Note: the PDK is modified. The flow below ran on IHP SG13G2 with a modified .lib file, in which the cells' delays, pin capacitances and power were randomly rescaled. The results are therefore not those of the original IHP SG13G2. The other PDK files (.lef, .gds, wire RC) are unchanged.

===== src/rtl/seq_alu_pkg.sv =====
// Shared definitions for the sequential ALU: op codes, FSM states, muldiv modes
// and flag bit positions.
package seq_alu_pkg;

  localparam logic [3:0] OP_NOT = 4'd0;
  localparam logic [3:0] OP_AND = 4'd1;
  localparam logic [3:0] OP_OR  = 4'd2;
  localparam logic [3:0] OP_XOR = 4'd3;
  localparam logic [3:0] OP_ADD = 4'd4;
  localparam logic [3:0] OP_SUB = 4'd5;
  localparam logic [3:0] OP_LT  = 4'd6;
  localparam logic [3:0] OP_EQ  = 4'd7;
  localparam logic [3:0] OP_MUL = 4'd8;
  localparam logic [3:0] OP_DIV = 4'd9;

  typedef enum logic [1:0] {
    IDLE = 2'd0,
    EXEC = 2'd1,
    BUSY = 2'd2,
    DONE = 2'd3
  } state_t;

  typedef enum logic {
    MD_MUL = 1'b0,
    MD_DIV = 1'b1
  } md_mode_t;

  localparam int FLAGS_W    = 4;
  localparam int FLAG_CARRY = 0;
  localparam int FLAG_OVF   = 1;
  localparam int FLAG_DZ    = 2;
  localparam int FLAG_ILL   = 3;

  // Divide by zero resolves in a single cycle, so only a non-zero divisor iterates.
  function automatic logic is_iterative(input logic [3:0] op, input logic b_nonzero);
    return (op == OP_MUL) || ((op == OP_DIV) && b_nonzero);
  endfunction

endpackage


===== src/rtl/seq_alu_if.sv =====
// Request/response bundle between the issue stage, the ALU and writeback.
interface seq_alu_if import seq_alu_pkg::*; #(parameter int WIDTH = 16);

  logic               in_valid;
  logic               in_ready;
  logic [3:0]         op;
  logic [WIDTH-1:0]   operand_a;
  logic [WIDTH-1:0]   operand_b;
  logic               out_valid;
  logic               out_ready;
  logic [WIDTH-1:0]   result;
  logic [WIDTH-1:0]   result_hi;
  logic [FLAGS_W-1:0] flags;
  logic               flags_z;

  modport master (
    output in_valid, op, operand_a, operand_b, out_ready,
    input  in_ready, out_valid, result, result_hi, flags, flags_z
  );

  modport slave (
    input  in_valid, op, operand_a, operand_b, out_ready,
    output in_ready, out_valid, result, result_hi, flags, flags_z
  );

endinterface


===== src/rtl/seq_alu_muldiv.sv =====
// Iterative unsigned shift-add multiplier / restoring divider sharing one
// accumulator, one shift register and one iteration counter.
module seq_alu_muldiv import seq_alu_pkg::*; #(
  parameter int WIDTH = 16,
  parameter int CNT_W = $clog2(WIDTH) + 1
) (
  input  logic             clock,
  input  logic             reset,
  input  logic             start,
  input  md_mode_t         mode,
  input  logic [WIDTH-1:0] a,
  input  logic [WIDTH-1:0] b,
  output logic             done,
  output logic [WIDTH-1:0] lo,
  output logic [WIDTH-1:0] hi
);

  localparam logic [CNT_W-1:0] CNT_LAST = CNT_W'(WIDTH - 1);
  localparam logic [CNT_W-1:0] CNT_DONE = CNT_W'(WIDTH);

  // acc: upper product half / partial remainder; sr: multiplier / quotient
  logic [WIDTH-1:0] acc_p0, sr_p0, opnd_p0;
  md_mode_t         mode_p0;
  logic             active;
  logic [CNT_W-1:0] cnt;

  logic [WIDTH:0]   mul_sum, div_shift, div_trial;
  logic [WIDTH-1:0] acc_nxt, sr_nxt;

  always_comb begin
    mul_sum   = {1'b0, acc_p0} + (sr_p0[0] ? {1'b0, opnd_p0} : '0);
    div_shift = {acc_p0, sr_p0[WIDTH-1]};
    div_trial = div_shift - {1'b0, opnd_p0};
    acc_nxt   = mul_sum[WIDTH:1];
    sr_nxt    = {mul_sum[0], sr_p0[WIDTH-1:1]};
    if (mode_p0 == MD_DIV) begin
      // A set top bit means the trial subtraction went negative: restore.
      if (div_trial[WIDTH]) begin
        acc_nxt = div_shift[WIDTH-1:0];
        sr_nxt  = {sr_p0[WIDTH-2:0], 1'b0};
      end else begin
        acc_nxt = div_trial[WIDTH-1:0];
        sr_nxt  = {sr_p0[WIDTH-2:0], 1'b1};
      end
    end
  end

  always_ff @(posedge clock) begin
    if (reset) begin
      active <= 1'b0;
      cnt    <= '0;
    end else if (start) begin
      active <= 1'b1;
      cnt    <= '0;
    end else if (active) begin
      cnt <= cnt + 1'b1;
      if (cnt == CNT_LAST) active <= 1'b0;
    end
  end

  always_ff @(posedge clock) begin
    if (start) begin
      mode_p0 <= mode;
      acc_p0  <= '0;
      sr_p0   <= (mode == MD_MUL) ? b : a;
      opnd_p0 <= (mode == MD_MUL) ? a : b;
    end else if (active) begin
      acc_p0 <= acc_nxt;
      sr_p0  <= sr_nxt;
    end
  end

  assign done = !active && (cnt == CNT_DONE);
  assign lo   = sr_p0;
  assign hi   = acc_p0;

endmodule


===== src/rtl/seq_alu.sv =====
// Handshaked ALU: single-cycle logic/arithmetic ops plus iterative MUL/DIV,
// with registered result, high half/remainder and status flags.
module seq_alu import seq_alu_pkg::*; #(
  parameter int WIDTH = 16,
  parameter int CNT_W = $clog2(WIDTH) + 1
) (
  input  logic    clock,
  input  logic    reset,
  seq_alu_if.slave bus
);

  state_t state_q, state_d;

  logic             accept, start, load_alu, load_md;
  md_mode_t         md_mode;
  logic             md_done;
  logic [WIDTH-1:0] md_lo, md_hi;

  logic [3:0]       op_p0;
  logic [WIDTH-1:0] a_p0, b_p0;

  logic [WIDTH:0]          add_full, sub_full;
  logic signed [WIDTH-1:0] sa, sb, s_sum, s_diff;
  logic [WIDTH-1:0]        alu_res, alu_hi;
  logic [FLAGS_W-1:0]      alu_flags;

  logic [WIDTH-1:0]   res_p1, res_hi_p1;
  logic [FLAGS_W-1:0] flags_p1;
  logic               flags_z_p1, vld_p1;

  function automatic logic add_ovf(input logic signed [WIDTH-1:0] x,
                                   input logic signed [WIDTH-1:0] y,
                                   input logic signed [WIDTH-1:0] s);
    return (x[WIDTH-1] == y[WIDTH-1]) && (s[WIDTH-1] != x[WIDTH-1]);
  endfunction

  function automatic logic sub_ovf(input logic signed [WIDTH-1:0] x,
                                   input logic signed [WIDTH-1:0] y,
                                   input logic signed [WIDTH-1:0] d);
    return (x[WIDTH-1] != y[WIDTH-1]) && (d[WIDTH-1] != x[WIDTH-1]);
  endfunction

  assign bus.in_ready = (state_q == IDLE) && !reset;
  assign accept       = bus.in_valid && bus.in_ready;
  assign md_mode      = (bus.op == OP_DIV) ? MD_DIV : MD_MUL;
  assign start        = accept && is_iterative(bus.op, |bus.operand_b);

  always_ff @(posedge clock) begin
    if (reset) state_q <= IDLE;
    else       state_q <= state_d;
  end

  always_comb begin
    state_d  = state_q;
    load_alu = 1'b0;
    load_md  = 1'b0;
    unique case (state_q)
      IDLE: if (accept) state_d = start ? BUSY : EXEC;
      EXEC: begin
        state_d  = DONE;
        load_alu = 1'b1;
      end
      BUSY: if (md_done) begin
        state_d = DONE;
        load_md = 1'b1;
      end
      DONE: if (bus.out_ready) state_d = IDLE;
      default: state_d = IDLE;
    endcase
  end

  // Stage p0: request captured on acceptance
  always_ff @(posedge clock) begin
    if (accept) begin
      op_p0 <= bus.op;
      a_p0  <= bus.operand_a;
      b_p0  <= bus.operand_b;
    end
  end

  seq_alu_muldiv #(.WIDTH(WIDTH), .CNT_W(CNT_W)) u_muldiv (
    .clock (clock),
    .reset (reset),
    .start (start),
    .mode  (md_mode),
    .a     (bus.operand_a),
    .b     (bus.operand_b),
    .done  (md_done),
    .lo    (md_lo),
    .hi    (md_hi)
  );

  assign add_full = {1'b0, a_p0} + {1'b0, b_p0};
  assign sub_full = {1'b0, a_p0} - {1'b0, b_p0};
  assign sa       = $signed(a_p0);
  assign sb       = $signed(b_p0);
  assign s_sum    = $signed(add_full[WIDTH-1:0]);
  assign s_diff   = $signed(sub_full[WIDTH-1:0]);

  always_comb begin
    alu_res   = '0;
    alu_hi    = '0;
    alu_flags = '0;
    case (op_p0)
      OP_NOT: alu_res = ~a_p0;
      OP_AND: alu_res = a_p0 & b_p0;
      OP_OR:  alu_res = a_p0 | b_p0;
      OP_XOR: alu_res = a_p0 ^ b_p0;
      OP_ADD: begin
        alu_res              = add_full[WIDTH-1:0];
        alu_flags[FLAG_CARRY] = add_full[WIDTH];
        alu_flags[FLAG_OVF]   = add_ovf(sa, sb, s_sum);
      end
      OP_SUB: begin
        alu_res              = sub_full[WIDTH-1:0];
        alu_flags[FLAG_CARRY] = sub_full[WIDTH];
        alu_flags[FLAG_OVF]   = sub_ovf(sa, sb, s_diff);
      end
      OP_LT:  alu_res[0] = (a_p0 < b_p0);
      OP_EQ:  alu_res[0] = (a_p0 == b_p0);
      // MUL always iterates; DIV only lands here with a zero divisor.
      OP_MUL: alu_res = '0;
      OP_DIV: begin
        alu_res           = '1;
        alu_hi            = a_p0;
        alu_flags[FLAG_DZ] = 1'b1;
      end
      default: alu_flags[FLAG_ILL] = 1'b1;
    endcase
  end

  // Stage p1: registered result held until the consumer takes it
  always_ff @(posedge clock) begin
    if (reset) begin
      res_p1     <= '0;
      res_hi_p1  <= '0;
      flags_p1   <= '0;
      flags_z_p1 <= 1'b0;
    end else if (load_alu) begin
      res_p1     <= alu_res;
      res_hi_p1  <= alu_hi;
      flags_p1   <= alu_flags;
      flags_z_p1 <= (alu_res == '0);
    end else if (load_md) begin
      res_p1     <= md_lo;
      res_hi_p1  <= md_hi;
      flags_p1   <= '0;
      flags_z_p1 <= (md_lo == '0);
    end
  end

  assign vld_p1        = (state_q == DONE);
  assign bus.out_valid = vld_p1;
  assign bus.result    = res_p1;
  assign bus.result_hi = res_hi_p1;
  assign bus.flags     = flags_p1;
  assign bus.flags_z   = flags_z_p1;

endmodule

===== src/flat_wrapper.sv =====
// flat-port wrapper written by rule: the top's interface ports become plain ports
module seq_alu_flat import seq_alu_pkg::*;
#(
  parameter int WIDTH = 16,
  parameter int CNT_W = $clog2(WIDTH) + 1
)
  (clock, reset, bus_in_valid, bus_op, bus_operand_a, bus_operand_b, bus_out_ready, bus_in_ready, bus_out_valid, bus_result, bus_result_hi, bus_flags, bus_flags_z);
  seq_alu_if #(.WIDTH(WIDTH)) bus_i ();
  input  logic clock;
  input  logic reset;
  input wire logic [$bits(bus_i.in_valid)-1:0] bus_in_valid;
  input wire logic [$bits(bus_i.op)-1:0] bus_op;
  input wire logic [$bits(bus_i.operand_a)-1:0] bus_operand_a;
  input wire logic [$bits(bus_i.operand_b)-1:0] bus_operand_b;
  input wire logic [$bits(bus_i.out_ready)-1:0] bus_out_ready;
  output wire logic [$bits(bus_i.in_ready)-1:0] bus_in_ready;
  output wire logic [$bits(bus_i.out_valid)-1:0] bus_out_valid;
  output wire logic [$bits(bus_i.result)-1:0] bus_result;
  output wire logic [$bits(bus_i.result_hi)-1:0] bus_result_hi;
  output wire logic [$bits(bus_i.flags)-1:0] bus_flags;
  output wire logic [$bits(bus_i.flags_z)-1:0] bus_flags_z;
  assign bus_i.in_valid = bus_in_valid;
  assign bus_i.op = bus_op;
  assign bus_i.operand_a = bus_operand_a;
  assign bus_i.operand_b = bus_operand_b;
  assign bus_i.out_ready = bus_out_ready;
  assign bus_in_ready = bus_i.in_ready;
  assign bus_out_valid = bus_i.out_valid;
  assign bus_result = bus_i.result;
  assign bus_result_hi = bus_i.result_hi;
  assign bus_flags = bus_i.flags;
  assign bus_flags_z = bus_i.flags_z;
  seq_alu #(.WIDTH(WIDTH), .CNT_W(CNT_W)) u_core (.clock(clock), .reset(reset), .bus(bus_i));
endmodule

===== config.mk =====
export PLATFORM = ihp-sg13g2
export DESIGN_NAME = seq_alu_flat
export DESIGN_NICKNAME = d
export VERILOG_FILES = /design/src/rtl/seq_alu_pkg.sv /design/src/rtl/seq_alu_if.sv /design/src/rtl/seq_alu_muldiv.sv /design/src/rtl/seq_alu.sv /design/src/flat_wrapper.sv
export SDC_FILE = /design/constraint.sdc
export NUM_CORES = 1
export LEC_CHECK = 0
export BUFFER_PORTS_ARGS = -buffer_cell sg13g2_buf_2
export CORE_ASPECT_RATIO = 2
export CORE_MARGIN = 24
export CORE_UTILIZATION = 63
export DETAILED_ROUTE_END_ITERATION = 16
export LIB_FILES = /design/modified/sg13g2_stdcell_typ_1p20V_25C.lib
export PLACE_DENSITY = 0.93
export REMOVE_ABC_BUFFERS = 1
export SLEW_MARGIN = 20
export SYNTH_ARGS = -nofsm -noshare
export SYNTH_HDL_FRONTEND = slang
export SYNTH_SLANG_ARGS = --single-unit

===== constraint.sdc =====
create_clock -name clock -period 2.5 [get_ports clock]
set_input_delay 0.25 -clock clock [delete_from_list [all_inputs] [get_ports clock]]
set_output_delay 0.25 -clock clock [all_outputs]
set_load 0.01 [all_outputs]

===== ihp-sg13g2_excerpts/config.mk =====
# From ihp-sg13g2/config.mk (excerpt)
# A value set with ?= is a default, which the design's own settings replace.
export DONT_USE_CELLS += \
sg13g2_lgcp_1 \
sg13g2_sighold \
sg13g2_slgcp_1 \
sg13g2_dfrbp_2
export CORE_MARGIN ?= 17.5
export PLACE_DENSITY ?= 0.65
export MIN_ROUTING_LAYER    ?= Metal2
export MAX_ROUTING_LAYER    ?= Metal5

===== ihp-sg13g2_excerpts/tech.lef =====
# From ihp-sg13g2/lef/sg13g2_tech.lef (excerpt)
LAYER Metal2
  TYPE ROUTING ;
  DIRECTION VERTICAL ;
  PITCH 0.48 ;
  WIDTH 0.20 ;
END Metal2
LAYER Metal3
  TYPE ROUTING ;
  DIRECTION HORIZONTAL ;
  PITCH 0.42 ;
  WIDTH 0.20 ;
END Metal3
LAYER Metal4
  TYPE ROUTING ;
  DIRECTION VERTICAL ;
  PITCH 0.48 ;
  WIDTH 0.20 ;
END Metal4
LAYER Metal5
  TYPE ROUTING ;
  DIRECTION HORIZONTAL ;
  PITCH 0.42 ;
  WIDTH 0.20 ;
END Metal5
# From ihp-sg13g2/lef/sg13g2_stdcell.lef (excerpt)
SITE CoreSite
  CLASS CORE ;
  SIZE 0.48 BY 3.78 ;
END CoreSite

===== ihp-sg13g2_excerpts/setRC.tcl =====
# From ihp-sg13g2/setRC.tcl (excerpt)
# kohm/um and pF/um, for estimates until the routed wires are extracted.
set_layer_rc -layer Metal2 -resistance 2.53519E-03 -capacitance 1.69121E-04
set_layer_rc -layer Metal3 -resistance 1.54329E-03 -capacitance 1.82832E-04
set_layer_rc -layer Metal4 -resistance 6.31424E-04 -capacitance 1.66454E-04
set_layer_rc -layer Metal5 -resistance 6.84051E-04 -capacitance 8.57431E-05
set_wire_rc -signal -resistance 2.07259E-03 -capacitance 1.73072E-04
set_wire_rc -clock -resistance 2.48603E-03 -capacitance 1.44812E-04

===== ihp-sg13g2_excerpts/modified/cells.lib =====
/* modified .lib (not the original values) */
/* An excerpt, not the whole library; the values are the modified ones that the flow read. It holds,
   for a selection of cell families, the type with the most total area after synthesis of run 1. It
   also covers part of the worst setup path after layout of run 1. Delay tables are given for some
   arcs of that path, cut to the rows and columns near its slews and loads. Of an arc's conditions,
   only those that set its delay on the path are kept. Further tables are examples, with their first
   few index points only. Everything else is left out. */
/* /design/modified/sg13g2_stdcell_typ_1p20V_25C.lib (modified) */
library (sg13g2_stdcell_typ_1p20V_25C) {
  delay_model : table_lookup;
  capacitive_load_unit (1,pf);
  leakage_power_unit : "1pW";
  time_unit : "1ns";
  voltage_unit : "1V";
  nom_voltage : 1.2;
  power_lut_template (POWER_7x7ds1) {
    variable_1 : input_transition_time;
    variable_2 : total_output_net_capacitance;
  }
  lu_table_template (TIMING_DELAY_7x7ds1) {
    variable_1 : input_net_transition;
    variable_2 : total_output_net_capacitance;
  }
  power_lut_template (passive_POWER_7x1ds1) {
    variable_1 : input_transition_time;
  }
  cell (sg13g2_a21o_1) {
    area : 12.7008;
    pin (X) {
      direction : "output";
      function : "((A1*A2)+B1)";
      timing () {
        related_pin : "B1";
        timing_sense : positive_unate;
        timing_type : combinational;
        when : "(A1 * !A2)";
        cell_fall (TIMING_DELAY_7x7ds1) {
          index_1 ("0.0186, 0.0966, 0.174");
          index_2 ("0.001, 0.0234, 0.039");
          values ( \
            "0.104563, 0.179513, 0.221213", \
            "0.142158, 0.217541, 0.259609", \
            "0.169543, 0.246688, 0.28898" \
          );
        }
      }
    }
    pin (A1) {
      direction : "input";
      capacitance : 0.00217406;
      rise_capacitance : 0.00216798;
      fall_capacitance : 0.00218015;
    }
    pin (A2) {
      direction : "input";
      capacitance : 0.00224587;
      rise_capacitance : 0.00228111;
      fall_capacitance : 0.00221062;
    }
    pin (B1) {
      direction : "input";
      capacitance : 0.0021053;
      rise_capacitance : 0.00215677;
      fall_capacitance : 0.00205385;
    }
  }
  cell (sg13g2_a21oi_1) {
    area : 9.072;
    cell_leakage_power : 152.254;
    pin (Y) {
      direction : "output";
      function : "!((A1*A2)+B1)";
    }
    pin (A1) {
      direction : "input";
      capacitance : 0.00241114;
      rise_capacitance : 0.00238874;
      fall_capacitance : 0.00243354;
    }
    pin (A2) {
      direction : "input";
      capacitance : 0.00243959;
      rise_capacitance : 0.00247666;
      fall_capacitance : 0.00240253;
    }
    pin (B1) {
      direction : "input";
      capacitance : 0.00230263;
      rise_capacitance : 0.00235904;
      fall_capacitance : 0.00224623;
    }
  }
  cell (sg13g2_and2_1) {
    area : 9.072;
    cell_leakage_power : 202.287;
    pin (X) {
      direction : "output";
      function : "(A*B)";
      timing () {
        related_pin : "A";
        timing_sense : positive_unate;
        timing_type : combinational;
        cell_rise (TIMING_DELAY_7x7ds1) {
          index_1 ("0.0186, 0.0966");
          index_2 ("0.001, 0.0234, 0.039");
          values ( \
            "0.0669605, 0.136433, 0.180573", \
            "0.0994721, 0.169927, 0.213991" \
          );
        }
      }
    }
    pin (A) {
      direction : "input";
      capacitance : 0.00246628;
      rise_capacitance : 0.00246804;
      fall_capacitance : 0.00246452;
    }
    pin (B) {
      direction : "input";
      capacitance : 0.00246004;
      rise_capacitance : 0.00251181;
      fall_capacitance : 0.00240826;
    }
  }
  cell (sg13g2_buf_1) {
    area : 7.2576;
    cell_leakage_power : 238.285;
    pin (X) {
      direction : "output";
      function : "A";
      timing () {
        related_pin : "A";
        timing_sense : positive_unate;
        timing_type : combinational;
        cell_rise (TIMING_DELAY_7x7ds1) {
          index_1 ("0.0186, 0.0966, 0.174");
          index_2 ("0.001, 0.0234, 0.039");
          values ( \
            "0.0616291, 0.142991, 0.197025", \
            "0.102888, 0.185043, 0.239165", \
            "0.128697, 0.211766, 0.265785" \
          );
        }
      }
    }
    pin (A) {
      direction : "input";
      capacitance : 0.00212759;
      rise_capacitance : 0.00215517;
      fall_capacitance : 0.00210001;
    }
  }
  cell (sg13g2_dfrbpq_1) {
    area : 48.9888;
    cell_leakage_power : 832.141;
    pin (Q) {
      direction : "output";
      function : "IQ";
      timing () {
        related_pin : "CLK";
        timing_sense : non_unate;
        timing_type : rising_edge;
        cell_fall (TIMING_DELAY_7x7ds1) {
          index_1 ("0.0186, 0.0966");
          index_2 ("0.0234, 0.039");
          values ( \
            "0.179841, 0.209609", \
            "0.212294, 0.242179" \
          );
        }
      }
    }
    pin (CLK) {
      direction : "input";
      capacitance : 0.00285277;
      rise_capacitance : 0.00305843;
      fall_capacitance : 0.00261283;
      internal_power () {
        rise_power (passive_POWER_7x1ds1) {
          index_1 ("0.0186, 0.0966");
          values ( \
            "0.00729089, 0.00703593" \
          );
        }
      }
    }
    pin (D) {
      direction : "input";
      capacitance : 0.00146221;
      rise_capacitance : 0.00145182;
      fall_capacitance : 0.00147261;
    }
    pin (RESET_B) {
      direction : "input";
      capacitance : 0.00523926;
      rise_capacitance : 0.00524949;
      fall_capacitance : 0.00523073;
    }
    ff (IQ,IQN) {
      clear : "RESET_B'";
      clocked_on : "CLK";
      next_state : "D";
    }
  }
  cell (sg13g2_inv_1) {
    area : 5.4432;
    cell_leakage_power : 93.2447;
    pin (Y) {
      direction : "output";
      function : "!(A)";
      timing () {
        related_pin : "A";
        timing_sense : negative_unate;
        timing_type : combinational;
        cell_rise (TIMING_DELAY_7x7ds1) {
          index_1 ("0.0186, 0.0966, 0.174");
          index_2 ("0.001, 0.0234");
          values ( \
            "0.0255002, 0.105272", \
            "0.0493934, 0.15795", \
            "0.0613295, 0.199677" \
          );
        }
      }
    }
    pin (A) {
      direction : "input";
      capacitance : 0.00223661;
      rise_capacitance : 0.00227698;
      fall_capacitance : 0.00219625;
    }
  }
  cell (sg13g2_mux2_1) {
    area : 18.144;
    cell_leakage_power : 381.825;
    pin (X) {
      direction : "output";
      function : "(!S*A0)+(S*A1)";
      timing () {
        related_pin : "S";
        timing_sense : negative_unate;
        timing_type : combinational;
        when : "(A0 * !A1)";
        cell_fall (TIMING_DELAY_7x7ds1) {
          index_1 ("0.0186, 0.0966, 0.174, 0.3294");
          index_2 ("0.001, 0.0234");
          values ( \
            "0.178803, 0.264042", \
            "0.22187, 0.307016", \
            "0.249313, 0.334307", \
            "0.288679, 0.373794" \
          );
        }
      }
      internal_power () {
        related_pin : "S";
        rise_power (POWER_7x7ds1) {
          index_1 ("0.0186, 0.0966, 0.174");
          index_2 ("0.001, 0.0234");
          values ( \
            "0.00925831, 0.00964652", \
            "0.00916514, 0.00953366", \
            "0.00913331, 0.00942962" \
          );
        }
      }
    }
    pin (A0) {
      direction : "input";
      capacitance : 0.00244688;
      rise_capacitance : 0.00248425;
      fall_capacitance : 0.00240951;
    }
    pin (A1) {
      direction : "input";
      capacitance : 0.00253846;
      rise_capacitance : 0.00257567;
      fall_capacitance : 0.00250124;
    }
    pin (S) {
      direction : "input";
      capacitance : 0.00444427;
      rise_capacitance : 0.004485;
      fall_capacitance : 0.00440355;
    }
  }
  cell (sg13g2_nand2_1) {
    area : 7.2576;
    cell_leakage_power : 155.179;
    pin (Y) {
      direction : "output";
      function : "!(A*B)";
    }
    pin (A) {
      direction : "input";
      capacitance : 0.00274163;
      rise_capacitance : 0.00278126;
      fall_capacitance : 0.00270201;
    }
    pin (B) {
      direction : "input";
      capacitance : 0.00282921;
      rise_capacitance : 0.00294123;
      fall_capacitance : 0.00271719;
    }
  }
  cell (sg13g2_nand2b_2) {
    area : 14.5152;
    pin (Y) {
      direction : "output";
      function : "!(!A_N*B)";
      timing () {
        related_pin : "A_N";
        timing_sense : positive_unate;
        timing_type : combinational;
        cell_fall (TIMING_DELAY_7x7ds1) {
          index_1 ("0.0186, 0.0966, 0.174");
          index_2 ("0.001, 0.0468, 0.078");
          values ( \
            "0.0985299, 0.220233, 0.29832", \
            "0.143193, 0.265158, 0.343346", \
            "0.173791, 0.297257, 0.375473" \
          );
        }
      }
    }
    pin (A_N) {
      direction : "input";
      capacitance : 0.0020897;
      rise_capacitance : 0.00212049;
      fall_capacitance : 0.00205892;
    }
    pin (B) {
      direction : "input";
      capacitance : 0.00533488;
      rise_capacitance : 0.00542296;
      fall_capacitance : 0.00524679;
    }
  }
  cell (sg13g2_nor2_1) {
    area : 7.2576;
    cell_leakage_power : 140.97;
    pin (Y) {
      direction : "output";
      function : "!(A+B)";
    }
    pin (A) {
      direction : "input";
      capacitance : 0.0022501;
      rise_capacitance : 0.00222901;
      fall_capacitance : 0.00227119;
    }
    pin (B) {
      direction : "input";
      capacitance : 0.0021601;
      rise_capacitance : 0.00221465;
      fall_capacitance : 0.00210555;
    }
  }
  cell (sg13g2_nor4_1) {
    area : 10.8864;
    pin (Y) {
      direction : "output";
      function : "!(A+B+C+D)";
      timing () {
        related_pin : "C";
        timing_sense : negative_unate;
        timing_type : combinational;
        cell_fall (TIMING_DELAY_7x7ds1) {
          index_1 ("0.174, 0.3294");
          index_2 ("0.001, 0.0234");
          values ( \
            "0.0625316, 0.134506", \
            "0.0810777, 0.179485" \
          );
        }
      }
    }
    pin (A) {
      direction : "input";
      capacitance : 0.00221019;
      rise_capacitance : 0.00218478;
      fall_capacitance : 0.00223561;
    }
    pin (B) {
      direction : "input";
      capacitance : 0.00222222;
      rise_capacitance : 0.00221546;
      fall_capacitance : 0.00222897;
    }
    pin (C) {
      direction : "input";
      capacitance : 0.00219952;
      rise_capacitance : 0.00220977;
      fall_capacitance : 0.00218928;
    }
    pin (D) {
      direction : "input";
      capacitance : 0.00209612;
      rise_capacitance : 0.0021641;
      fall_capacitance : 0.00202814;
    }
  }
  cell (sg13g2_o21ai_1) {
    area : 9.072;
    cell_leakage_power : 243.149;
    pin (Y) {
      direction : "output";
      function : "!((A1+A2)*B1)";
      timing () {
        related_pin : "A2";
        timing_sense : negative_unate;
        timing_type : combinational;
        cell_rise (TIMING_DELAY_7x7ds1) {
          index_1 ("0.0186, 0.0966, 0.174");
          index_2 ("0.001, 0.0234");
          values ( \
            "0.0666715, 0.246655", \
            "0.100203, 0.287271", \
            "0.123738, 0.326946" \
          );
        }
      }
      internal_power () {
        related_pin : "B1";
        rise_power (POWER_7x7ds1) {
          index_1 ("0.0186, 0.0966");
          index_2 ("0.001, 0.0234");
          values ( \
            "0.00113925, 0.00148473", \
            "0.00103608, 0.00132595" \
          );
        }
      }
    }
    pin (A1) {
      direction : "input";
      capacitance : 0.00323669;
      rise_capacitance : 0.00332561;
      fall_capacitance : 0.00314776;
    }
    pin (A2) {
      direction : "input";
      capacitance : 0.00320698;
      rise_capacitance : 0.00338644;
      fall_capacitance : 0.00302751;
    }
    pin (B1) {
      direction : "input";
      capacitance : 0.00308124;
      rise_capacitance : 0.00316764;
      fall_capacitance : 0.00299485;
    }
  }
  cell (sg13g2_or2_1) {
    area : 9.072;
    cell_leakage_power : 163.151;
    pin (X) {
      direction : "output";
      function : "(A+B)";
    }
    pin (A) {
      direction : "input";
      capacitance : 0.00264156;
      rise_capacitance : 0.00263145;
      fall_capacitance : 0.00265166;
    }
    pin (B) {
      direction : "input";
      capacitance : 0.00245792;
      rise_capacitance : 0.00251339;
      fall_capacitance : 0.00240244;
    }
  }
  cell (sg13g2_or3_1) {
    area : 12.7008;
    pin (X) {
      direction : "output";
      function : "(A+B+C)";
      timing () {
        related_pin : "A";
        timing_sense : positive_unate;
        timing_type : combinational;
        cell_fall (TIMING_DELAY_7x7ds1) {
          index_1 ("0.0186, 0.0966, 0.174");
          index_2 ("0.001, 0.0234, 0.039");
          values ( \
            "0.130306, 0.203751, 0.240866", \
            "0.156774, 0.230371, 0.267836", \
            "0.17525, 0.250007, 0.28751" \
          );
        }
      }
    }
    pin (A) {
      direction : "input";
      capacitance : 0.00277583;
      rise_capacitance : 0.00278715;
      fall_capacitance : 0.00276452;
    }
    pin (B) {
      direction : "input";
      capacitance : 0.00270456;
      rise_capacitance : 0.00274389;
      fall_capacitance : 0.00266524;
    }
    pin (C) {
      direction : "input";
      capacitance : 0.0025713;
      rise_capacitance : 0.00267435;
      fall_capacitance : 0.00246825;
    }
  }
  cell (sg13g2_tiehi) {
    area : 7.2576;
    cell_leakage_power : 84.7765;
    pin (L_HI) {
      direction : "output";
      function : "1";
    }
  }
  cell (sg13g2_xnor2_1) {
    area : 14.5152;
    cell_leakage_power : 301.889;
    pin (Y) {
      direction : "output";
      function : "!(A^B)";
      timing () {
        related_pin : "A";
        timing_sense : non_unate;
        timing_type : combinational;
        cell_rise (TIMING_DELAY_7x7ds1) {
          index_1 ("0.0186, 0.0966, 0.174");
          index_2 ("0.001, 0.0234, 0.039");
          values ( \
            "0.0674512, 0.231155, 0.34267", \
            "0.101603, 0.271043, 0.38301", \
            "0.122819, 0.305495, 0.418429" \
          );
        }
      }
    }
    pin (A) {
      direction : "input";
      capacitance : 0.00612775;
      rise_capacitance : 0.00616393;
      fall_capacitance : 0.00609157;
    }
    pin (B) {
      direction : "input";
      capacitance : 0.00554626;
      rise_capacitance : 0.00556947;
      fall_capacitance : 0.00552304;
    }
  }
}

Results with the modified .lib:
* Cells and area after synthesis of run 1, for the excerpt's cell types *
cells by type
  library cell                   count  area of all instances (um2)
  dfrbpq_1                       130    6368.5
  mux2_1                         76     1378.9
  o21ai_1                        151    1369.9
  nand2_1                        188    1364.4
  buf_1                          155    1124.9
  nor2_1                         153    1110.4
  a21oi_1                        120    1088.6
  xnor2_1                        56     812.9
  a21o_1                         30     381.0
  and2_1                         38     344.7
  inv_1                          54     293.9
  nor4_1                         25     272.2
  or2_1                          16     145.2
  or3_1                          7      88.9
  nand2b_2                       1      14.5
  tiehi                          1      7.3
  types not in the excerpt (23)  500    5644.7
  total                          1701   21811.1

* Slew, load and delay along the final worst setup path of run 1 *
Loads are pin plus wire capacitance. Wire resistance can move a delay away from a plain table lookup.

start of the path
  path type = register to register
  launch clock arrival = 0.4724 ns

arcs
  library cell  arc     edges       wire delay to the input (ns)  input transition (ns)  fanout  output load (pF)  arc delay (ns)  arrival at the output (ns)
  dfrbpq_1      CLK->Q  rise->fall  0.0000                        0.0332                 6       0.0244            0.1875          0.6600
  nand2b_2      A_N->Y  fall->fall  0.0005                        0.0693                 6       0.0255            0.1924          0.8528
  a221oi_1      B1->Y   fall->rise  0.0005                        0.1071                 3       0.0114            0.2543          1.1076
  nor4_1        C->Y    rise->fall  0.0002                        0.2360                 1       0.0043            0.0820          1.1897
  or3_1         A->X    fall->fall  0.0000                        0.0543                 2       0.0064            0.1600          1.3498
  a21o_1        B1->X   fall->fall  0.0000                        0.0420                 2       0.0237            0.1913          1.5412
  a221oi_1      A2->Y   fall->rise  0.0008                        0.0992                 1       0.0028            0.1924          1.7343
  nand3b_1      A_N->Y  rise->rise  0.0000                        0.1241                 4       0.0240            0.1907          1.9250
  mux2_1        S->X    rise->fall  0.0004                        0.1598                 1       0.0090            0.2747          2.2000
  a221oi_1      B2->Y   fall->rise  0.0002                        0.0658                 2       0.0115            0.2536          2.4538
  nand3_1       C->Y    rise->fall  0.0002                        0.2370                 1       0.0090            0.1947          2.6487
  o21ai_1       A2->Y   fall->rise  0.0002                        0.1579                 1       0.0090            0.1906          2.8394

at the end point
  data arrival time = 2.8396 ns
  required time = 2.8477 ns
  slack = 0.0081 ns

Results with the modified .lib:
==> results.sh, run 1 <==
export IMPL_status="finished, violations left"
export IMPL_violations_in_the_final_reports="fanout limit"
export IMPL_dieHeight_um=311
export IMPL_fanout_violations=1
export IMPL_hold_path_end="u_core.op_p0[3]"
export IMPL_postRouteAntennaNets=0
export IMPL_crit_slowest_cell="sg13g2_mux2_1"
export IMPL_pwr_density_cell_nw_per_um2=366
export IMPL_cts_made_buffers=49
export IMPL_setup_viol_count_final=0
export IMPL_netlist_top_cells_area="sg13g2_dfrbpq_1, sg13g2_mux2_1, sg13g2_o21ai_1"
export IMPL_synth_seq_cells=130
export IMPL_port_buffers=78
export IMPL_route_detailed_wl_per_inst_um=33.5
export IMPL_crit_path_frequent_cell="sg13g2_a221oi_1"
export IMPL_report_power_total_uw=8870
export IMPL_leakage_power_uw=1.22
export IMPL_r2r_cells=11
export IMPL_cp_data_arrival_time_ps=2840
export IMPL_total_length_of_routed_wires_um=63900
export IMPL_drt_first_pass_iters=5
export IMPL_tap_cell_count=0
export IMPL_setup_worst_path_end_class="flip-flop"
export IMPL_clock_power_share_pct=22.6
export IMPL_io_pin_count=79
export IMPL_worstSetupPathDepth=11
export IMPL_synth_cell_area_um2=21800
export IMPL_timing_critical_path_slowest_cell_delay_ps=270
export IMPL_switching_share_pct=46.1
export IMPL_crit_reg2reg_capture="u_core.bus.flags_z"
export IMPL_min_path_type="in2reg"
export IMPL_postSynthAreaPerCell_um2=12.8
export IMPL_vias_per_cell=7.55
export IMPL_grt_antenna_before_repair=0
export IMPL_post_synth_top_area_fraction_pct=29.2
export IMPL_metal3_wl_um=19500
export IMPL_synth_cell_types=39
export IMPL_timing_max_slew_rel_slack_pct=79.1
export IMPL_tritoncts="built"
export IMPL_final_setup_skew_ps=19.9
export IMPL_metal4WireLength_um=16500
export IMPL_htree_levels=5
export IMPL_detail_route_iter0_violations=2012
export IMPL_vias=14408
export IMPL_grt_start_max_net_pins=17
export IMPL_tns_ps=0
export IMPL_crit_chain="nand2b_2, a221oi_1, nor4_1, or3_1, a21o_1, a221oi_1, nand3b_1, mux2_1, a221oi_1, nand3_1, o21ai_1"
export IMPL_wirelength_metal2_um=27800
export IMPL_clock_tree_buffer_depth=3
export IMPL_grt_pass1_vias=12681
export IMPL_die_x_um=180
export IMPL_seq_power_share_pct=31.0
export IMPL_utilization_pct=71.6
export IMPL_critical_path_top_delay_family="compound AO/OA/AOI/OAI gates"
export IMPL_detailed_placement_hpwl_um=46400
export IMPL_clock_latency_ps=480
export IMPL_critical_path_max_fanout=6
export IMPL_globalplace_congestion=0.535
export IMPL_final_fill_count=1517
export IMPL_use_metal3_pct=15.7
export IMPL_power_internal_uw=4780
export IMPL_clock_root_buffer="sg13g2_buf_8"
export IMPL_worst_setup_hold_path_clk_slew_ps=30
export IMPL_grt_usage_pct=15.1
export IMPL_reg2reg_slack_ps=8
export IMPL_grt_pass1_wl_um=93700
export IMPL_sequential_area_share_after_synthesis_pct=29.2
export IMPL_antenna_cells=0
export IMPL_floorplan_core_area_um2=33800
export IMPL_globalRoute_totalOverflow=0
export IMPL_fraction_of_final_layout_cells_with_drive_strength_greater_than_1_pct=9.07
export IMPL_nets=1948
export IMPL_min_from="bus_op[3]"
export IMPL_timing_worst_slew_pin_value_ps=524
export IMPL_crit_buf_inv=0
export IMPL_timing_worst_setup_path_type="reg2reg"
export IMPL_post_synth_inst_count=1701
export IMPL_numClockSinks=130
export IMPL_rsz0062_at_grt="true"
export IMPL_yosys_top_cells_count="sg13g2_nand2_1, sg13g2_buf_1, sg13g2_nor2_1, sg13g2_o21ai_1, sg13g2_dfrbpq_1"
export IMPL_synth_largest_area_cell="sg13g2_dfrbpq_1"
export IMPL_max_cap_violations=0
export IMPL_synth_warnings=1
export IMPL_gr_layer_usage_metal2_pct=39.7
export IMPL_achievable_clock_frequency_mhz=401
export IMPL_total_switching_power_uw=4090
export IMPL_power_share_combinational_pct=46.4
export IMPL_area_growth_synth_to_final_pct=11.0
export IMPL_worstPathRequired_ps=2850
export IMPL_drc_errors=0
export IMPL_die_area_um2=55900
export IMPL_placementRows=68
export IMPL_finalCritPeriodShare_pct=99.7
export IMPL_initial_core_util_pct=64.5
export IMPL_worst_r2r_startpoint="u_core.a_p0[4]"
export IMPL_finalCriticalPeriod_ps=2490
export IMPL_hold_depth=3
export IMPL_worst_ir_drop_vdd_v=0.00984
export IMPL_globalRoute_busiestLayer="Metal2"
export IMPL_crit_path_start_kind="flip-flop"
export IMPL_globalRoutemetal4Util_pct=8.07
export IMPL_synth_top_flop_cell="sg13g2_dfrbpq_1"
export IMPL_hold_violations=0
export IMPL_slew_violations=0
export IMPL_synthMostInstantiatedCell="sg13g2_nand2_1"
-- cell usage in the layout, fill, tap and decap left out, types with 25 or more instances in the layout --
| cell | synthesis | layout |
|---|---|---|
| sg13g2_nand2_1 | 188 | 188 |
| sg13g2_buf_1 | 155 | 169 |
| sg13g2_nor2_1 | 153 | 153 |
| sg13g2_o21ai_1 | 151 | 151 |
| sg13g2_tiehi | 1 | 130 |
| sg13g2_dfrbpq_1 | 130 | 127 |
| sg13g2_a21oi_1 | 120 | 119 |
| sg13g2_buf_2 | 41 | 91 |
| sg13g2_mux2_1 | 76 | 76 |
| sg13g2_nand3_1 | 75 | 75 |
| sg13g2_a221oi_1 | 56 | 56 |
| sg13g2_xnor2_1 | 56 | 56 |
| sg13g2_nand2b_1 | 56 | 55 |
| sg13g2_inv_1 | 54 | 54 |
| sg13g2_nor3_1 | 53 | 52 |
| sg13g2_a22oi_1 | 44 | 44 |
| sg13g2_nor2b_1 | 39 | 39 |
| sg13g2_and2_1 | 38 | 37 |
| sg13g2_buf_8 | 14 | 34 |
| sg13g2_a21o_1 | 30 | 29 |
| sg13g2_nor4_1 | 25 | 25 |
-- layer usage --
layer,vias to the layer above,part of all wire [%]
Metal5,-,0.21
Metal2,6406,43
Metal1,6219,-
Metal4,42,26
Metal3,1741,30
-- worst reg2reg max path, stage delays in order, from the launching register on --
cell,delay [ps]
sg13g2_dfrbpq_1,190
sg13g2_nand2b_2,190
sg13g2_a221oi_1,250
sg13g2_nor4_1,80
sg13g2_or3_1,160
sg13g2_a21o_1,190
sg13g2_a221oi_1,190
sg13g2_nand3b_1,190
sg13g2_mux2_1,280
sg13g2_a221oi_1,250
sg13g2_nand3_1,190
sg13g2_o21ai_1,190
-- sequential cells by signal, indices dropped and copies added (netlist names) --
name and flops:
u_core.op_p0 4, u_core.bus.result_hi 16, u_core.u_muldiv.lo 16, u_core.b_p0 16, u_core.a_p0 16, u_core.u_muldiv.hi 16, u_core.u_muldiv.mode_p0 1, u_core.u_muldiv.opnd_p0 16
u_core.bus.result 16, u_core.bus.flags_z 1, u_core.bus.flags 4, u_core.u_muldiv.active 1, u_core.u_muldiv.cnt 5, u_core.state_q 2
-- how the worst max path moves through the flow --
stage | from | end | slack (ps)
after floorplan | reset | u_core.u_muldiv.hi[10] | -1040
after global placement | u_core.u_muldiv.hi[8] | u_core.u_muldiv.hi[7] | 190
after detailed placement | u_core.u_muldiv.opnd_p0[1] | u_core.u_muldiv.hi[7] | 70
after CTS | u_core.u_muldiv.opnd_p0[1] | u_core.u_muldiv.hi[7] | 30
after global routing | u_core.a_p0[4] | u_core.bus.flags_z | -170
final | u_core.a_p0[4] | u_core.bus.flags_z | 8
-- layout make-up --
type	count	area [um^2]	area share, %
clock buffer	51	1520	6.29
inverter	59	330	1.36
multi-input combinational	1277	13000	53.5
sequential	130	6370	26.3
tie	130	943	3.90
timing repair buffer	261	2090	8.63
-- through the flow --
step	cells	cell area [um^2]	worst slack, ps	hold slack (ps)
floorplan	1596	20600	-1040	253
global placement	1843	22500	194	242
detailed placement	1843	22500	74.6	244
CTS	1895	24100	28.0	2.52
global route	1908	24200	-165	4.33
finish	1908	24200	8.09	21.5
-- what timing repair did --
| action | in CTS | in global routing |
|---|---|---|
| setup buffers | 0 | 13 |
| pin swaps | 0 | 15 |
| hold endpoints to repair | 1 | 0 |
| gates resized for setup | 1 | 15 |
| endpoints found under the setup margin | 2 | 18 |
| hold buffers | 1 | 0 |
-- power groups by stage --
| stage | logic [uW] | registers, uW | clock network, uW |
|---|---|---|---|
| floorplan | 2420 | 2730 | 0 |
| global placement | 3600 | 2690 | 0 |
| detailed placement | 3740 | 2710 | 0 |
| CTS | 3860 | 2710 | 1980 |
| global route | 4470 | 2780 | 2090 |
| finish | 4120 | 2750 | 2010 |
-- logic make-up (layout without fill, tap and decap cells) --
logic type | Yosys count | after routing | share of synthesized area [%]
AOI/OAI and AO/OA | 409 | 409 | 19.5
xor gates and xnor gates | 74 | 74 | 4.92
buffers and inverters | 293 | 371 | 11.5
DFF | 130 | 130 | 29.2
muxes | 76 | 76 | 6.32
other | 1 | 130 | 0.0333
and+or+nand+nor | 718 | 718 | 28.6
No activity file was read; power rests on OpenSTA's default activity.
==> run 2, diff against run 1 <==
--- a/config.mk
+++ b/config.mk
@@ -10,9 +10,11 @@
 export CORE_MARGIN = 24
 export CORE_UTILIZATION = 63
 export DETAILED_ROUTE_END_ITERATION = 16
+export HOLD_SLACK_MARGIN = 0.08
 export LIB_FILES = /design/modified/sg13g2_stdcell_typ_1p20V_25C.lib
 export PLACE_DENSITY = 0.93
 export REMOVE_ABC_BUFFERS = 1
+export SKIP_CTS_REPAIR_TIMING = 1
 export SLEW_MARGIN = 20
 export SYNTH_ARGS = -nofsm -noshare
 export SYNTH_HDL_FRONTEND = slang
==> constraint.sdc (replaced) <==
create_clock -name clock -period 2.8 [get_ports clock]
set_input_delay 0.28 -clock clock [delete_from_list [all_inputs] [get_ports clock]]
set_output_delay 0.28 -clock clock [all_outputs]
set_load 0.01 [all_outputs]
Results with the modified .lib:
==> results.sh, run 2 (synthesis results as in run 1) <==
export IMPL_status="finished, violations left"
export IMPL_violations_in_the_final_reports="fanout limit"
export IMPL_clock_latency_ps=480
export IMPL_timing_worst_slew_pin_value_ps=583
export IMPL_achievable_clock_frequency_mhz=361
export IMPL_detail_route_iter0_violations=2254
export IMPL_drt_first_pass_iters=7
export IMPL_hold_slack_ps=99.0
export IMPL_slew_violations=0
export IMPL_htree_levels=5
export IMPL_detailed_place_area_um2=22400
export IMPL_final_setup_skew_ps=11.9
export IMPL_report_power_total_uw=7910
export IMPL_finalCritPeriodShare_pct=98.9
export IMPL_initial_core_util_pct=64.5
export IMPL_grt_pass1_wl_um=92800
export IMPL_vias_per_cell=7.67
export IMPL_grt_pass1_vias=12608
export IMPL_floorplan_core_area_um2=33800
export IMPL_numClockSinks=130
export IMPL_globalplace_congestion=0.531
export IMPL_port_buffers=78
export IMPL_total_length_of_routed_wires_um=65100
export IMPL_crit_path_start_kind="flip-flop"
export IMPL_dieHeight_um=311
export IMPL_vias=14650
export IMPL_fraction_of_final_layout_cells_with_drive_strength_greater_than_1_pct=8.28
export IMPL_commonest_cells_after_routing_fill_and_taps_aside="sg13g2_nand2_1, sg13g2_nor2_1, sg13g2_buf_1"
export IMPL_post_layout_nonfiller_instances=1909
export IMPL_cp_data_arrival_time_ps=3120
export IMPL_grt_usage_pct=14.9
export IMPL_clock_tree_buffer_depth=3
export IMPL_timing_max_slew_rel_slack_pct=76.8
export IMPL_pwr_density_cell_nw_per_um2=324
export IMPL_worst_ir_drop_vdd_v=0.00953
export IMPL_setup_viol_count_final=0
export IMPL_finalCriticalPeriod_ps=2770
export IMPL_max_cap_violations=0
export IMPL_tritoncts="built"
export IMPL_die_area_um2=55900
export IMPL_leading_cell_type_in_the_layout_fill_and_taps_excluded="sg13g2_nand2_1"
export IMPL_postRouteAntennaNets=0
export IMPL_leakage_power_uw=1.24
export IMPL_cts_made_buffers=49
export IMPL_antenna_cells=0
export IMPL_io_pin_count=79
export IMPL_critical_path_max_fanout=6
export IMPL_nets=1949
export IMPL_route_detailed_wl_per_inst_um=34.1
export IMPL_die_x_um=180
export IMPL_grt_antenna_before_repair=0
export IMPL_tap_cell_count=0
export IMPL_area_growth_synth_to_final_pct=11.8
export IMPL_reg2reg_slack_ps=30
export IMPL_min_path_type="in2reg"
export IMPL_clock_root_buffer="sg13g2_buf_8"
export IMPL_worst_setup_hold_path_clk_slew_ps=40
export IMPL_hold_violations=0
export IMPL_placementRows=68
export IMPL_dp_cells=1830
export IMPL_fanout_violations=1
export IMPL_fin_area_um2=24400
export IMPL_globalRoute_totalOverflow=0
export IMPL_tns_ps=0
export IMPL_timing_worst_setup_path_type="reg2reg"
export IMPL_worstPathRequired_ps=3150
export IMPL_drc_errors=0
export IMPL_detailed_placement_hpwl_um=45500
export IMPL_grt_start_max_net_pins=17
export IMPL_setup_worst_path_end_class="flip-flop"
-- run 2: per-stage QoR --
stage	utilization [%]	worst slack (ps)
floorplan	-	-774
global placement	66.4	376
detailed placement	66.4	284
CTS	70.9	63.0
global route	72.2	-63.1
finish	72.2	31.3
-- run 2: where the power goes --
| part | switching, uW | internal [uW] |
|---|---|---|
| Clock | 766 | 1030 |
| Sequential | 434 | 2020 |
| Combinational | 2470 | 1190 |
-- run 2: area by class of cell --
type,count,area [um^2]
multi-input combinational,1277,12900
fill,1438,9410
sequential,130,6370
timing repair buffer,262,2300
clock buffer,51,1520
tie,130,943
inverter,59,330
-- run 2: critical path, cell delays in order (launching register included) --
cell and delay, ps:
sg13g2_dfrbpq_1 220, sg13g2_buf_1 200, sg13g2_nor2b_1 160, sg13g2_nor3_1 110, sg13g2_nor4_2 200, sg13g2_nor3_2 90, sg13g2_a221oi_1 320, sg13g2_or4_2 230
sg13g2_nand3_1 230, sg13g2_buf_1 190, sg13g2_buf_1 190, sg13g2_nor2_1 140, sg13g2_a21oi_2 100, sg13g2_o21ai_1 130, sg13g2_o21ai_1 120
-- run 2: path summary, 6_finish.rpt --
path                              start                 endpoint  depth (start not counted)
max          u_core.u_muldiv.opnd_p0[2]    u_core.u_muldiv.hi[2]                         14
min                   bus_operand_b[11]          u_core.b_p0[11]                          2
min reg2reg     u_core.bus.result_hi[9]  u_core.bus.result_hi[9]                          2
max reg2reg  u_core.u_muldiv.opnd_p0[2]    u_core.u_muldiv.hi[2]                         14
-- run 2: metal layers --
layer / GRT usage, % / vias up / wire length, um
Metal5: 0 / - / 269
Metal4: 7.07 / 74 / 17100
Metal3: 15.8 / 1924 / 19800
Metal2: 39.6 / 6424 / 28000
Metal1: - / 6228 / -
==> run 3, diff against run 2 <==
--- a/config.mk
+++ b/config.mk
@@ -5,10 +5,11 @@
 export SDC_FILE = /design/constraint.sdc
 export NUM_CORES = 1
 export LEC_CHECK = 0
+export ABC_AREA = 1
 export BUFFER_PORTS_ARGS = -buffer_cell sg13g2_buf_2
 export CORE_ASPECT_RATIO = 2
-export CORE_MARGIN = 24
-export CORE_UTILIZATION = 63
+export CORE_MARGIN = 20
+export CORE_UTILIZATION = 62
 export DETAILED_ROUTE_END_ITERATION = 16
 export HOLD_SLACK_MARGIN = 0.08
 export LIB_FILES = /design/modified/sg13g2_stdcell_typ_1p20V_25C.lib
Results with the modified .lib:
==> results.sh, run 3 <==
export IMPL_antenna_cells=0
export IMPL_reg2reg_slack_ps=510
export IMPL_post_synth_inst_count=1539
export IMPL_synth_cell_types=34
export IMPL_power_internal_uw=4910
export IMPL_netlist_top_cells_area="sg13g2_dfrbpq_1, sg13g2_nor2_1, sg13g2_a21oi_1"
export IMPL_worst_setup_path_startpoint="u_core.u_muldiv.hi[0]"
export IMPL_r2r_cells=27
export IMPL_area_growth_synth_to_final_pct=18.5
export IMPL_switching_share_pct=45.1
export IMPL_fanout_violations=1
export IMPL_worstPathRequired_ps=3170
export IMPL_tritoncts="built"
export IMPL_leading_cell_type_in_the_layout_fill_and_taps_excluded="sg13g2_nor2_1"
export IMPL_detailed_placement_hpwl_um=35200
export IMPL_globalRoute_totalOverflow=0
export IMPL_tap_cell_count=0
export IMPL_synth_warnings=1
export IMPL_floorplan_core_area_um2=29000
export IMPL_nets=1882
export IMPL_worst_slack_ps=511
export IMPL_synth_top_flop_cell="sg13g2_dfrbpq_1"
export IMPL_die_x_um=162
export IMPL_final_setup_skew_ps=8.78
export IMPL_total_length_of_routed_wires_um=49800
export IMPL_drc_errors=0
export IMPL_min_from="bus_operand_b[0]"
export IMPL_cp_data_arrival_time_ps=2660
export IMPL_detail_route_iter0_violations=1257
export IMPL_cts_made_buffers=49
export IMPL_crit_path_start_kind="flip-flop"
export IMPL_achievable_clock_frequency_mhz=437
export IMPL_grt_antenna_before_repair=0
export IMPL_hold_depth=3
export IMPL_finalCriticalPeriod_ps=2290
export IMPL_synth_cell_area_um2=18500
export IMPL_postSynthAreaPerCell_um2=12.0
export IMPL_pwr_density_cell_nw_per_um2=408
export IMPL_vias=12355
export IMPL_globalplace_congestion=0.547
export IMPL_place_ws_ps=677
export IMPL_status="finished, violations left"
export IMPL_leakage_power_uw=0.970
export IMPL_cp_endpoint="u_core.u_muldiv.hi[2]"
export IMPL_sequential_area_share_after_synthesis_pct=34.4
export IMPL_worst_setup_hold_path_clk_slew_ps=30
export IMPL_wirelength_metal2_um=23300
export IMPL_htree_levels=5
export IMPL_slew_violations=0
export IMPL_hold_violations=0
export IMPL_port_buffers=78
export IMPL_fraction_of_final_layout_cells_with_drive_strength_greater_than_1_pct=14.8
export IMPL_worst_r2r_startpoint="u_core.u_muldiv.hi[0]"
export IMPL_yosys_top_cells_count="sg13g2_nor2_1, sg13g2_inv_1, sg13g2_a21oi_1, sg13g2_nor3_1, sg13g2_dfrbpq_1"
export IMPL_clock_tree_buffer_depth=3
export IMPL_seq_power_share_pct=30.5
export IMPL_grt_pass1_vias=10252
export IMPL_synthMostInstantiatedCell="sg13g2_nor2_1"
export IMPL_metal4WireLength_um=10300
export IMPL_min_path_type="in2reg"
export IMPL_commonest_cells_after_routing_fill_and_taps_aside="sg13g2_nor2_1, sg13g2_inv_1, sg13g2_nor3_1, sg13g2_a21oi_1"
export IMPL_postRouteAntennaNets=0
export IMPL_die_area_um2=46100
export IMPL_initial_core_util_pct=63.7
export IMPL_synth_seq_cells=130
export IMPL_timing_worst_setup_path_type="reg2reg"
export IMPL_metal3_wl_um=16100
export IMPL_grt_pass1_wl_um=69400
export IMPL_hold_slack_ps=101
export IMPL_drt_first_pass_iters=5
export IMPL_crit_reg2reg_capture="u_core.u_muldiv.hi[2]"
export IMPL_timing_max_slew_rel_slack_pct=70.5
export IMPL_grt_start_max_net_pins=17
export IMPL_setup_viol_count_final=0
export IMPL_max_cap_violations=0
export IMPL_timing_worst_slew_pin_value_ps=741
export IMPL_violations_in_the_final_reports="fanout limit"
export IMPL_setup_worst_path_end_class="flip-flop"
export IMPL_synth_largest_area_cell="sg13g2_dfrbpq_1"
export IMPL_power_share_combinational_pct=49.9
export IMPL_vias_per_cell=6.71
export IMPL_dieHeight_um=284
export IMPL_final_fill_count=1229
export IMPL_clock_latency_ps=470
export IMPL_total_switching_power_uw=4040
export IMPL_critical_path_max_fanout=8
export IMPL_clock_power_share_pct=19.6
export IMPL_rsz0062_at_grt="false"
export IMPL_numClockSinks=130
export IMPL_placementRows=63
export IMPL_route_detailed_wl_per_inst_um=27.0
export IMPL_grt_usage_pct=13.3
export IMPL_finalCritPeriodShare_pct=81.8
export IMPL_post_synth_top_area_fraction_pct=34.4
export IMPL_worst_ir_drop_vdd_v=0.00857
export IMPL_clock_root_buffer="sg13g2_buf_8"
export IMPL_io_pin_count=79
run 3: cell types whose count changed after synthesis, moves of 51 or more:
cell and change:
sg13g2_inv_1 +128, sg13g2_nor3_1 +95, sg13g2_nand2b_1 -51, sg13g2_nor2_1 +290
sg13g2_mux2_1 -76, sg13g2_buf_1 -111, sg13g2_nand2_1 -138, sg13g2_nand3_1 -63
sg13g2_o21ai_1 -105
run 3: final cells by class:
| type | count | area (um^2) | share of cell area, % |
|---|---|---|---|
| clock buffer | 51 | 1520 | 6.94 |
| inverter | 205 | 1210 | 5.51 |
| multi-input combinational | 1136 | 10100 | 46.2 |
| sequential | 130 | 6370 | 29.0 |
| tie | 130 | 943 | 4.30 |
| timing repair buffer | 190 | 1760 | 8.01 |
run 3: cell families after synthesis:
group                     Yosys count  share of synthesized area [%]
other                               1                         0.0392
and+or+nand+nor                   866                           40.4
DFF                               130                           34.4
xor gates and xnor gates            9                          0.706
AOI/OAI and AO/OA                 261                           13.6
buffers and inverters             272                           10.8
run 3: power by group through the flow:
stage | logic [uW] | clock network, uW | registers (uW)
floorplan | 2970 | 0 | 2590
CTS | 4230 | 1720 | 2690
global placement | 3950 | 0 | 2660
global route | 4900 | 1830 | 2770
finish | 4470 | 1750 | 2730
detailed placement | 4110 | 0 | 2690
run 3: metal layers:
metal,GRT usage (%),vias to the layer above,share of wire [%]
Metal5,0,-,0.14
Metal4,4.12,28,21
Metal3,14.9,1327,32
Metal2,37.2,5427,47
Metal1,-,5573,-
run 3: metrics by stage:
stage / power, uW / area (um^2) / util (%) / std cells / TNS [ps]
after CTS: 8640 / 21500 / 74.1 / 1816 / 0
after global routing: 9500 / 21900 / 75.5 / 1842 / 0
after floorplan: 5560 / 18600 / - / 1601 / -3630
after global placement: 6610 / 20000 / 68.8 / 1765 / 0
after detailed placement: 6800 / 20000 / 68.8 / 1765 / 0
final: 8950 / 21900 / 75.5 / 1842 / 0
run 3: worst min path at each step:
stage	endpoint	slack (ps)
after floorplan	u_core.u_muldiv.cnt[3]	230
after global placement	u_core.u_muldiv.cnt[3]	240
after detailed placement	u_core.u_muldiv.cnt[3]	250
after CTS	u_core.a_p0[5]	-10
after global routing	u_core.b_p0[7]	90
final	u_core.b_p0[0]	100
run 3: critical path: stages (launching register included):
cell and delay, ps:
sg13g2_dfrbpq_1 230, sg13g2_inv_8 60, sg13g2_nor2_2 60, sg13g2_nor2_2 30
sg13g2_nor2_2 50, sg13g2_nor2_2 40, sg13g2_nor2_2 60, sg13g2_nor3_2 40
sg13g2_nor3_2 90, sg13g2_nor2b_2 40, sg13g2_nor3_2 80, sg13g2_nor2b_2 50
sg13g2_nor3_2 90, sg13g2_nor2b_2 40, sg13g2_nor3_2 70, sg13g2_nor2b_2 40
sg13g2_nor3_2 80, sg13g2_nor2b_2 50, sg13g2_nor3_2 80, sg13g2_nor2b_2 60
sg13g2_nor2_2 60, sg13g2_nor2_2 30, sg13g2_nor2_2 90, sg13g2_nand2_2 180
sg13g2_buf_1 310, sg13g2_nor2_2 80, sg13g2_nor3_2 50, sg13g2_nor2b_2 40
